**src/rtl/mul_issue_ctrl.sv**
```systemverilog
// Issue arbiter, destination hazard tracking and writeback stall control
// for the shared 2-stage multiplier in the execute stage.
module mul_issue_ctrl #(
  parameter int NUM_REQ = 2,
  parameter int DATA_W  = 16,
  parameter int ADDR_W  = 4,
  parameter int TAG_W   = $clog2(NUM_REQ)
) (
  input  logic                       clk,
  input  logic                       async_rst,
  input  logic                       clk_en,
  input  logic [NUM_REQ-1:0]         req_valid,
  output logic [NUM_REQ-1:0]         req_ready,
  input  logic [2*NUM_REQ-1:0]       req_op,
  input  logic [ADDR_W*NUM_REQ-1:0]  req_dest,
  input  logic [DATA_W*NUM_REQ-1:0]  req_a,
  input  logic [DATA_W*NUM_REQ-1:0]  req_b,
  output logic                       mul_sync_rst,
  output logic                       mul_clk_en,
  output logic                       mul_call,
  output logic [1:0]                 mul_operation,
  output logic [ADDR_W-1:0]          mul_dest_addr,
  output logic [DATA_W-1:0]          mul_data1,
  output logic [DATA_W-1:0]          mul_data2,
  input  logic [DATA_W-1:0]          mul_data_out,
  input  logic [ADDR_W-1:0]          mul_dest_addr_out,
  input  logic                       mul_valid,
  input  logic                       mul_empty,
  output logic                       wb_valid,
  input  logic                       wb_ready,
  output logic [DATA_W-1:0]          wb_data,
  output logic [ADDR_W-1:0]          wb_dest,
  output logic [TAG_W-1:0]           wb_tag,
  output logic [(1<<ADDR_W)-1:0]     busy_regs,
  input  logic                       drain,
  output logic                       idle
);
  localparam int NREG = 1 << ADDR_W;

  logic [1:0]         rst_sync_q;
  logic [TAG_W-1:0]   prio_q, prio_d;
  logic [NREG-1:0]    busy_q, busy_d;
  logic               t1_v_q, t2_v_q;
  logic [TAG_W-1:0]   t1_tag_q, t2_tag_q;
  logic               stall, can_issue;
  logic               any_gnt, wb_fire;
  logic [NUM_REQ-1:0] elig;
  logic [TAG_W-1:0]   gnt_idx;

  // Reset asserts immediately, releases after two clean edges.
  always_ff @(posedge clk or posedge async_rst)
    if (async_rst) rst_sync_q <= 2'b11;
    else           rst_sync_q <= {rst_sync_q[0], 1'b0};

  assign mul_sync_rst = rst_sync_q[1];
  assign stall        = mul_valid && !wb_ready;
  assign mul_clk_en   = clk_en && !stall;
  assign can_issue    = mul_clk_en && !drain && !mul_sync_rst;

  always_comb begin
    elig = '0;
    for (int i = 0; i < NUM_REQ; i++)
      elig[i] = req_valid[i] &&
                !busy_q[req_dest[i*ADDR_W +: ADDR_W]];
  end

  // prio_q is the first index scanned: one past the last grant.
  always_comb begin
    req_ready = '0;
    gnt_idx   = '0;
    any_gnt   = 1'b0;
    for (int k = 0; k < NUM_REQ; k++) begin
      int j;
      j = int'(prio_q) + k;
      if (j >= NUM_REQ) j = j - NUM_REQ;
      if (!any_gnt && can_issue && elig[j]) begin
        any_gnt      = 1'b1;
        req_ready[j] = 1'b1;
        gnt_idx      = TAG_W'(j);
      end
    end
  end

  assign mul_call      = any_gnt;
  assign mul_operation = req_op[int'(gnt_idx)*2 +: 2];
  assign mul_dest_addr = req_dest[int'(gnt_idx)*ADDR_W +: ADDR_W];
  assign mul_data1     = req_a[int'(gnt_idx)*DATA_W +: DATA_W];
  assign mul_data2     = req_b[int'(gnt_idx)*DATA_W +: DATA_W];

  assign wb_valid = mul_valid && !mul_sync_rst;
  assign wb_data  = mul_data_out;
  assign wb_dest  = mul_dest_addr_out;
  assign wb_tag   = t2_tag_q;
  assign wb_fire  = wb_valid && wb_ready && clk_en;

  always_comb begin
    busy_d = busy_q;
    prio_d = prio_q;
    if (wb_fire) busy_d[wb_dest] = 1'b0;
    if (any_gnt) begin
      busy_d[mul_dest_addr] = 1'b1;
      prio_d = (int'(gnt_idx) == NUM_REQ-1) ? '0 : gnt_idx + 1'b1;
    end
  end

  always_ff @(posedge clk or posedge async_rst) begin
    if (async_rst) begin
      busy_q   <= '0;
      prio_q   <= '0;
      t1_v_q   <= 1'b0;
      t2_v_q   <= 1'b0;
      t1_tag_q <= '0;
      t2_tag_q <= '0;
    end else begin
      busy_q <= busy_d;
      prio_q <= prio_d;
      if (mul_sync_rst) begin
        t1_v_q <= 1'b0;
        t2_v_q <= 1'b0;
      end else if (mul_clk_en) begin
        t1_v_q   <= mul_call;
        t1_tag_q <= gnt_idx;
        t2_v_q   <= t1_v_q;
        t2_tag_q <= t1_tag_q;
      end
    end
  end

  assign busy_regs = busy_q;
  assign idle      = mul_empty && (busy_q == '0);

  always_ff @(posedge clk) begin
    if (!async_rst && !mul_sync_rst) begin
      assert (t2_v_q == mul_valid)
        else $error("tag pipe out of step with multiplier");
      if (wb_fire)
        assert (busy_q[wb_dest])
          else $error("writeback clears an idle busy bit");
    end
    assert ($onehot0(req_ready))
      else $error("more than one grant");
  end
endmodule

```
**config.mk**
```make
export PLATFORM = ihp-sg13g2
export DESIGN_NAME = mul_issue_ctrl
export DESIGN_NICKNAME = d
export VERILOG_FILES = /design/src/rtl/mul_issue_ctrl.sv
export SDC_FILE = /design/constraint.sdc
export NUM_CORES = 1
export LEC_CHECK = 0
export ABC_AREA = 1
export BUFFER_PORTS_ARGS = -buffer_cell sg13g2_buf_2
export CORE_UTILIZATION = 38
export CTS_CLUSTER_SIZE = 7
export DETAILED_ROUTE_END_ITERATION = 7
export PLACE_DENSITY = 0.79
export SYNTH_ARGS = -nofsm -noshare
export SYNTH_HDL_FRONTEND = slang
export SYNTH_SLANG_ARGS = --single-unit
```
**constraint.sdc**
```tcl
create_clock -name clk -period 1.7 [get_ports clk]
set_input_delay 0.34 -clock clk [delete_from_list [all_inputs] [get_ports clk]]
set_output_delay 0.34 -clock clk [all_outputs]
set_load 0.02 [all_outputs]
```
==> results.cfg, run 1 <==
[global_routing]
grt_pass1_wl_mm = 20.7
grt_usage_pct = 10.7
grt.overflow.total = 0
grt_pass1_vias = 2697
grt_start_max_net_pins = 9
antenna_found_initial = 0

[routing]
metal2_length_mm = 8.93
wl_metal3_mm = 4.77
drc = 0
postRouteAntennaNets = 0
wire_per_inst_um = 30.2
vias = 2828
routed_wirelength_mm = 14.7
vias_per_cell = 5.81
firstDrtPassIters = 5
drtIter0Drc = 335
metal4_length_mm = 1.01

[min_path]
hold_depth = 0
holdCritPathClass = reg -> reg

[worst_setup_path]
critical_path_class = in -> out
worst_r2r_path_depth = 18
reg2reg_slack_ps = -70
endpoint_kind = output pin
cp-endpoint = mul_data2[11]
required_ps = 1360
startpoint_type = input pin
crit_path_start = req_dest[6]
r2r-end = busy_regs[15]
worstPathArrival_ps = 1570
regToRegStartpoint = busy_regs[13]
cp_max_fo = 8

[power_and_ir_drop]
intPower_mw = 1.25
ir_worst_vdd_mv = 9.28
power_frac_comb_pct = 40.1
p_leak_nw = 244
power_switching_share_pct = 28.7
fin_total_pwr_mw = 1.76
power.density_nw_per_um2 = 267
switching_power_mw = 0.504
clkPwrFrac_pct = 13.4
seq_power_share_pct = 46.5

[timing]
min_period_ps = 1910
drv_fanout = 0
maxSlewHeadroom_pct = 89.7
finalSetupViolCount = 57
tightest_slew_ps = 259
post-route-period-util_pct = 112
fmax_mhz = 524
worst_slack_ps = -208
rsz0062_at_grt = yes
report.final.slew_viol_count = 0
fin_skew_ps = 5.01
finalHoldViolations = 0

[finish]
finalCoreUtilization_pct = 71.8
layout.nets = 591
antenna_cells = 0
area_growth_pct = 81.8
final_layout_size_suffix_gt1_share_pct = 55.9

[status]
status = complete, but fails checks
failed_checks = setup timing

[die]
dieArea_sq_um = 17600
core_sq_um = 9160
initial_core_util_pct = 39.5
die_h_um = 133
die_x_um = 133
rows = 25
tap_cells = 0
io_pins = 187

[place]
dp_hpwl_mm = 11.0
portBuffers = 154
routabilityCongestion = 0.549

[clock_tree]
clock_latency_ps = 190
cts_buffers = 5
postCtsHoldBufs = 0
cts_tree = built
h-tree-depth = 2
cts.clk_slew.worst_paths_ps = 50
cts_sinks = 21
cts_buffer_depth = 2
root_buffer = buf_4

[flow_run]
drv_cap = 0

[synthesis]
seq_area_frac_synth_pct = 28.4
ys_ff_latch = 21
synth_cells = 283
netlist_area_sq_um = 3620
synth_cell_type_count = 26
synth_nets = 388
syn_area_per_cell_sq_um = 12.8
ys_warn_count = 1
worst max-delay path: stages:
cell,delay (ps)
buf_16,50
buf_16,60
buf_16,70
nand2_1,60
nand3_1,60
nand3_1,80
nand3_1,60
nand2_1,80
nor3_2,140
nand2_2,110
buf_8,130
buf_16,90
mux2_2,160
buf_8,90
area by class of cell:
cell class,count,area [sq um]
clock buffers,5,72.6
multi-input cells,201,2200
fillers,398,2590
clock inverters,3,16.3
repair buffers,223,3030
inverters,33,209
flip-flops and latches,21,1040
tie cells,1,7.26
sequential cells by signal (all words and copies together), names as in the netlist:
name,cells
prio_q,1
t1_tag_q,1
busy_regs,16
wb_tag,1
rst_sync_q,2
synthesized netlist by cell type (all sizes together):
cell	count	area, sq um
nand3b	1	12.7
nand4	2	21.8
nor3	1	16.3
and3	1	12.7
nor2b	5	59.9
o21ai	19	172
tiehi	1	7.26
a21o	1	12.7
a21oi	4	36.3
nor4	3	32.7
mux2	35	644
buf	27	316
nand2b	3	32.7
dfrbpq	21	1030
inv	33	192
nor2	6	47.2
nand2	86	664
nand3	34	308
placed cells by master, fill, tap and decap left out, drive strengths merged:
cell    count
a21oi       4
mux2       35
nand3b      1
buf       228
o21ai      19
nand2b      3
inv        36
tiehi       1
nor2        6
a21o        1
and3        1
nor4        3
nor3        1
nand2      86
nand4       2
nor2b       5
dfrbpq     21
nand3      34
worst min path at each step:
stage                                to  slack (ps)           from
after floorplan           rst_sync_q[1]         180  rst_sync_q[0]
final                     rst_sync_q[1]         200  rst_sync_q[0]
after global routing      rst_sync_q[1]         210  rst_sync_q[0]
after detailed placement  rst_sync_q[1]         190  rst_sync_q[0]
after global placement    rst_sync_q[1]         190  rst_sync_q[0]
after CTS                 rst_sync_q[1]         200  rst_sync_q[0]
power groups by stage:
| stage | combinational (mW) | sequential [mW] | clock, mW |
|---|---|---|---|
| global placement | 0.527 | 0.817 | 0 |
| detailed placement | 0.542 | 0.819 | 0 |
| floorplan | 0.266 | 0.847 | 0 |
| finish | 0.705 | 0.817 | 0.235 |
| CTS | 0.660 | 0.811 | 0.230 |
| global route | 0.747 | 0.823 | 0.256 |
timing repair:
| action | 4_1_cts | 5_1_grt |
|---|---|---|
| gates cloned | 0 | 0 |
| gates resized for setup | 69 | 42 |
| hold endpoints to repair | 0 | 0 |
| pin swaps | 11 | 15 |
| endpoints found under the setup margin | 41 | 57 |
| setup buffers | 33 | 12 |
logic make-up (layout without fill, tap and decap cells):
logic type             after synthesis  after routing  synth area share (%)
AND/OR/NAND/NOR                    142            142                  33.4
buffers and inverters               60            264                  14.0
multiplexers                        35             35                  17.8
AO/OA/AOI/OAI                       24             24                  6.12
flip-flops                          21             21                  28.4
other                                1              1                 0.201
metrics by stage:
step,TNS [ps],hold WS [ps],cell area [sq um],setup WS [ps],instances
after global routing,-11480,208,6580,-269,487
after CTS,-4540,198,6360,-141,484
final,-8150,198,6580,-208,487
after floorplan,-1090,184,3740,-37.8,283
after global placement,-6730,187,5300,-178,461
after detailed placement,-7740,192,5300,-196,461
routing by layer:
metal / track usage (%) / part of all wire [%] / vias up
Metal3: 12.6 / 32 / 175
Metal1: - / - / 1333
Metal4: 0.538 / 6.9 / 2
Metal2: 32.3 / 61 / 1318
Metal5: 0 / 0.041 / -
Note: power is estimated with default switching activity, not from simulation.
==> run 2: changes to the inputs <==
--- a/config.mk
+++ b/config.mk
@@ -7,10 +7,10 @@
 export LEC_CHECK = 0
 export ABC_AREA = 1
 export BUFFER_PORTS_ARGS = -buffer_cell sg13g2_buf_2
-export CORE_UTILIZATION = 38
+export CORE_UTILIZATION = 42
 export CTS_CLUSTER_SIZE = 7
 export DETAILED_ROUTE_END_ITERATION = 7
-export PLACE_DENSITY = 0.79
+export PLACE_DENSITY = 0.82
 export SYNTH_ARGS = -nofsm -noshare
 export SYNTH_HDL_FRONTEND = slang
 export SYNTH_SLANG_ARGS = --single-unit
==> constraint.sdc (replaced) <==
create_clock -name clk -period 1.88 [get_ports clk]
set_input_delay 0.376 -clock clk [delete_from_list [all_inputs] [get_ports clk]]
set_output_delay 0.376 -clock clk [all_outputs]
set_load 0.02 [all_outputs]
==> run 2 against run 1 <==
Compared with the run above:
- the flow still finishes with violations (setup timing)
- clock power shrank 10%
- combinational power down 25%
- global-route usage down 0.99 points
- first-iteration DRC count fell by 50%
- core utilization is 1.9 points lower
- critical path type unchanged
- critical endpoint is now mul_data2[5]
- highest routed layer is now Metal4
==> results.cfg, run 2 (synthesis gave the netlist of run 1 again) <==
[routing]
wire_per_inst_um = 28.9
postRouteAntennaNets = 0
vias_per_cell = 5.59
routed_wirelength_mm = 13.1
vias = 2537
drc = 0
firstDrtPassIters = 4
drtIter0Drc = 168

[finish]
final_layout_size_suffix_gt1_share_pct = 49.6
final_cell_mix = 133 x buf_2, 61 x nand2_1, 34 x nand3_1
layout.nets = 558
area_growth_pct = 61.4
finalNonFillerCells = 454
layout_commonest_cell = buf_2
largest_reg_flops = 16
antenna_cells = 0
nFillCells = 394

[clock_tree]
cts.clk_slew.worst_paths_ps = 50
cts_tree = built
cts_buffer_depth = 2
cts_sinks = 21
clock_latency_ps = 190
postCtsHoldBufs = 0
h-tree-depth = 2
root_buffer = buf_4
cts_buffers = 5

[worst_setup_path]
cp_slowest_cell = mux2_1
startpoint_type = input pin
regToRegStartpoint = busy_regs[12]
reg2reg_slack_ps = 160
path_cells = buf_16 -> buf_16 -> inv_16 -> nand2_1 -> nand3_1 -> nand3_1 -> nand2_1 -> nand2_1 -> nand2_2 -> nand3_1 -> nand2_2 -> buf_8 -> buf_8 -> mux2_1 -> buf_8
crit_path_start = req_dest[2]
cp_max_fo = 8
worst_r2r_path_depth = 18
worstPathArrival_ps = 1530
critPathBufInv = 6
crit_path_max_incr_delay_ps = 190
endpoint_kind = output pin
r2r-end = busy_regs[10]
required_ps = 1500
critPathTopFamily = simple AND/OR/NAND/NOR gates
critical_path_class = in -> out

[power_and_ir_drop]
power.density_nw_per_um2 = 255
switching_power_mw = 0.423
power_frac_comb_pct = 35.6
clkPwrFrac_pct = 14.2
ir_worst_vdd_mv = 5.95
seq_power_share_pct = 50.2
p_leak_nw = 221
power_switching_share_pct = 28.4
intPower_mw = 1.07

[status]
failed_checks = setup timing
status = complete, but fails checks

[timing]
worst_slack_ps = -30.0
post-route-period-util_pct = 102
fin_skew_ps = 4.11
drv_fanout = 0
tightest_slew_ps = 229
report.final.slew_viol_count = 0
rsz0062_at_grt = yes
whs_ps = 197
finalHoldViolations = 0
finalSetupViolCount = 17
min_period_ps = 1910
maxSlewHeadroom_pct = 90.9
fmax_mhz = 524

[die]
die_h_um = 128
initial_core_util_pct = 43.3
die_x_um = 128
rows = 24
tap_cells = 0
io_pins = 187
dieArea_sq_um = 16300
core_sq_um = 8360

[min_path]
holdCritPathClass = reg -> reg
holdCritStartpoint = rst_sync_q[0]
hold_depth = 0
hold_path_end = rst_sync_q[1]

[place]
dp.cells = 440
dp_hpwl_mm = 10.6
routabilityCongestion = 0.534
portBuffers = 154

[global_routing]
grt_pass1_vias = 2441
antenna_found_initial = 0
grt.overflow.total = 0
grt_usage_pct = 9.70
grt_pass1_wl_mm = 17.4
grt_start_max_net_pins = 9

[flow_run]
drv_cap = 0
==> run 2: cell types whose count changed in the layout (fill, tap and decap cells not counted), moves of 12 or more <==
cell / delta
buf_1: -21
buf_2: +12
mux2_1: +29
buf_8: -21
mux2_2: -29
==> run 2: timing repair <==
item / in CTS / in global routing
pin swaps: 4 / 15
setup buffers: 4 / 3
setup endpoints to repair: 39 / 41
gates resized for setup: 15 / 63
==> run 2: worst max path at each step <==
stage                          to  slack [ps]  depth (start not counted)
CTS                 mul_data2[15]           2                         14
floorplan           mul_data1[10]          70                         10
finish               mul_data2[5]         -30                         15
detailed placement  mul_data2[15]        -110                         13
global route         mul_data2[2]        -100                         13
global placement    mul_data2[15]         -20                         15
==> run 2: layer usage <==
metal,share of wire [%],global-route usage [%],wire [um]
Metal5,0,0,0
Metal4,3.8,0.0293,499
Metal3,41,14.4,5370
Metal2,55,25.8,7230
==> run 2: layout make-up <==
class	instances	area, sq um	share of cell area [%]
Multi-Input combinational cell	201	2120	36.4
Clock buffer	5	72.6	1.24
Tie cell	1	7.26	0.124
Clock inverter	3	16.3	0.280
Sequential cell	21	1030	17.7
Inverter	33	229	3.92
Timing Repair Buffer	190	2360	40.3
==> run 2: stage by stage <==
| step | TNS [ps] | utilization, % | setup slack (ps) | power, mW | cell area (sq um) |
|---|---|---|---|---|---|
| finish | -166 | 69.8 | -30.0 | 1.49 | 5840 |
| global route | -3010 | 69.8 | -105 | 1.55 | 5840 |
| CTS | 0 | 62.7 | 1.76 | 1.41 | 5240 |
| floorplan | 0 | - | 66.1 | 0.996 | 3620 |
| global placement | -194 | 59.5 | -24.7 | 1.18 | 4970 |
| detailed placement | -3380 | 59.5 | -114 | 1.19 | 4970 |
==> run 2: power groups by stage <==
stage / clock [mW] / combinational (mW) / sequential, mW
3_3_place_gp: 0 / 0.432 / 0.751
2_1_floorplan: 0 / 0.230 / 0.766
5_1_grt: 0.230 / 0.567 / 0.754
3_5_place_dp: 0 / 0.444 / 0.750
6_report: 0.211 / 0.529 / 0.748
4_1_cts: 0.213 / 0.459 / 0.743
==> run 3: changes to the inputs <==
--- a/config.mk
+++ b/config.mk
@@ -11,6 +11,7 @@
 export CTS_CLUSTER_SIZE = 7
 export DETAILED_ROUTE_END_ITERATION = 7
 export PLACE_DENSITY = 0.82
+export REMOVE_ABC_BUFFERS = 1
 export SYNTH_ARGS = -nofsm -noshare
 export SYNTH_HDL_FRONTEND = slang
 export SYNTH_SLANG_ARGS = --single-unit
==> run 3 against run 2 <==
Compared with the run above:
- the run still ends with setup timing unresolved
- cell count up 0.66%
- critical path depth down 1
- clock-buffer cell count unchanged
==> results.cfg, run 3 (synthesis gave the netlist of run 1 again) <==
[min_path]
holdCritPathClass = reg -> reg

[timing]
min_period_ps = 1910
rsz0062_at_grt = yes
worst_slack_ps = -25.1
post-route-period-util_pct = 101
finalHoldViolations = 0
report.final.slew_viol_count = 0
tightest_slew_ps = 214
maxSlewHeadroom_pct = 91.5
drv_fanout = 0
fin_skew_ps = 1.40
finalSetupViolCount = 25
fmax_mhz = 525

[worst_setup_path]
crit_path_max_incr_delay_ps = 160
critPathBufInv = 5
critical_path_class = in -> out
reg2reg_slack_ps = 190
worstPathArrival_ps = 1530
critPathTopFamily = simple AND/OR/NAND/NOR gates
cp_max_fo = 5
required_ps = 1500
cp_slowest_cell = mux2_1
startpoint_type = input pin
endpoint_kind = output pin
path_cells = buf_16 -> buf_8 -> nand2_1 -> nand3_1 -> nand3_1 -> nand2_1 -> nand2_1 -> nand2_2 -> nand3_1 -> nand2_2 -> buf_1 -> buf_1 -> mux2_1 -> buf_2

[global_routing]
grt_pass1_wl_mm = 17.6
grt_pass1_vias = 2458
grt_usage_pct = 9.90
grt_start_max_net_pins = 9
grt.overflow.total = 0
antenna_found_initial = 0

[place]
place_area_sq_um = 5020
routabilityCongestion = 0.552
dp_hpwl_mm = 10.4
portBuffers = 154

[clock_tree]
postCtsHoldBufs = 0
cts_buffer_depth = 2
cts_sinks = 21
cts_tree = built
h-tree-depth = 2
clock_latency_ps = 190
cts.clk_slew.worst_paths_ps = 40
root_buffer = buf_4
cts_buffers = 5

[finish]
largest_reg_flops = 16
multi_input_area_sq_um = 2090
layout_commonest_cell = buf_2
antenna_cells = 0
design_area_sq_um = 5530
area_growth_pct = 52.8
final_layout_size_suffix_gt1_share_pct = 46.0
final_cell_mix = 149 x buf_2, 70 x nand2_1, 34 x nand3_1
ff_latch_area_sq_um = 1030
layout.nets = 561
nFillCells = 438

[power_and_ir_drop]
clkPwrFrac_pct = 14.4
power_switching_share_pct = 28.5
power.density_nw_per_um2 = 262
ir_worst_vdd_mv = 1.60
power_frac_comb_pct = 33.8
seq_power_share_pct = 51.7
fin_total_pwr_mw = 1.45
switching_power_mw = 0.412
p_leak_nw = 223
intPower_mw = 1.03

[routing]
routed_wirelength_mm = 12.5
postRouteAntennaNets = 0
drtIter0Drc = 134
wire_per_inst_um = 27.4
vias = 2587
drc = 0
firstDrtPassIters = 4
vias_per_cell = 5.66

[die]
tap_cells = 0
io_pins = 187
initial_core_util_pct = 43.3
rows = 24
dieArea_sq_um = 16300
core_sq_um = 8360
die_h_um = 128
die_x_um = 128

[status]
status = complete, but fails checks
failed_checks = setup timing

[flow_run]
drv_cap = 0
[run 3: cell count changes in the layout (fill, tap and decap cells not counted), sizes merged]
cell  before  now
buf      195  198
[run 3: final cells by class]
type | instances | share of cell area (%)
Timing Repair Buffer | 193 | 38.1
Sequential cell | 21 | 18.6
Tie cell | 1 | 0.131
Multi-Input combinational cell | 201 | 37.9
Inverter | 33 | 3.61
Clock inverter | 3 | 0.295
Clock buffer | 5 | 1.31
[run 3: final timing paths]
kind                               startpoint             to  cells past startpoint
worst max-delay path              req_dest[2]   mul_data1[9]                     14
worst min-delay path            rst_sync_q[0]  rst_sync_q[1]                      0
worst max register to register  busy_regs[11]   busy_regs[9]                     16
worst min register to register  rst_sync_q[0]  rst_sync_q[1]                      0
max in group asynchronous           async_rst  busy_regs[15]                      3
min in group asynchronous           async_rst   busy_regs[5]                      2
[run 3: per-layer routing]
layer	GRT usage, %	part of all wire [%]	wire, um	vias up
Metal5	0	0.12	15	-
Metal3	14.5	42	5240	94
Metal2	26.6	54	6830	1218
Metal4	0	3.6	453	3
Metal1	-	-	-	1272
[run 3: power groups by stage]
| stage | Combinational (mW) | Clock [mW] | Sequential [mW] |
|---|---|---|---|
| 2_1_floorplan | 0.196 | 0 | 0.766 |
| 3_3_place_gp | 0.430 | 0 | 0.754 |
| 5_1_grt | 0.524 | 0.225 | 0.753 |
| 6_report | 0.489 | 0.209 | 0.749 |
| 4_1_cts | 0.468 | 0.210 | 0.745 |
| 3_5_place_dp | 0.443 | 0 | 0.752 |
[run 3: worst register-to-register path, stage by stage, from the launching register on]
cell	delay (ps)
dfrbpq_1	220
inv_1	60
nand2_1	50
nand3_1	50
nand3_1	100
nand3_1	60
nand2_1	70
nor3_2	120
nand2_2	110
buf_1	120
buf_8	90
nand2_1	60
nand2_2	70
buf_2	90
a21oi_1	160
nand2_1	90
nand2_1	50
[run 3: per-stage QoR]
stage / worst slack (ps) / hold slack [ps] / TNS, ps / instances / utilization (%)
after floorplan: -272 / 184 / -13020 / 256 / -
after global placement: -39.0 / 188 / -560 / 444 / 60.1
after detailed placement: -105 / 187 / -2710 / 444 / 60.1
after CTS: 0.177 / 204 / 0 / 456 / 64.0
after global routing: -126 / 208 / -3740 / 457 / 66.1
final: -25.1 / 201 / -213 / 457 / 66.1
[run 3: repair_timing]
item                       in CTS  in global routing
setup endpoints to repair      37                 40
hold endpoints to repair        0                  0
setup buffers                   4                  2
gates resized for setup        22                 19
pin swaps                      12                  7
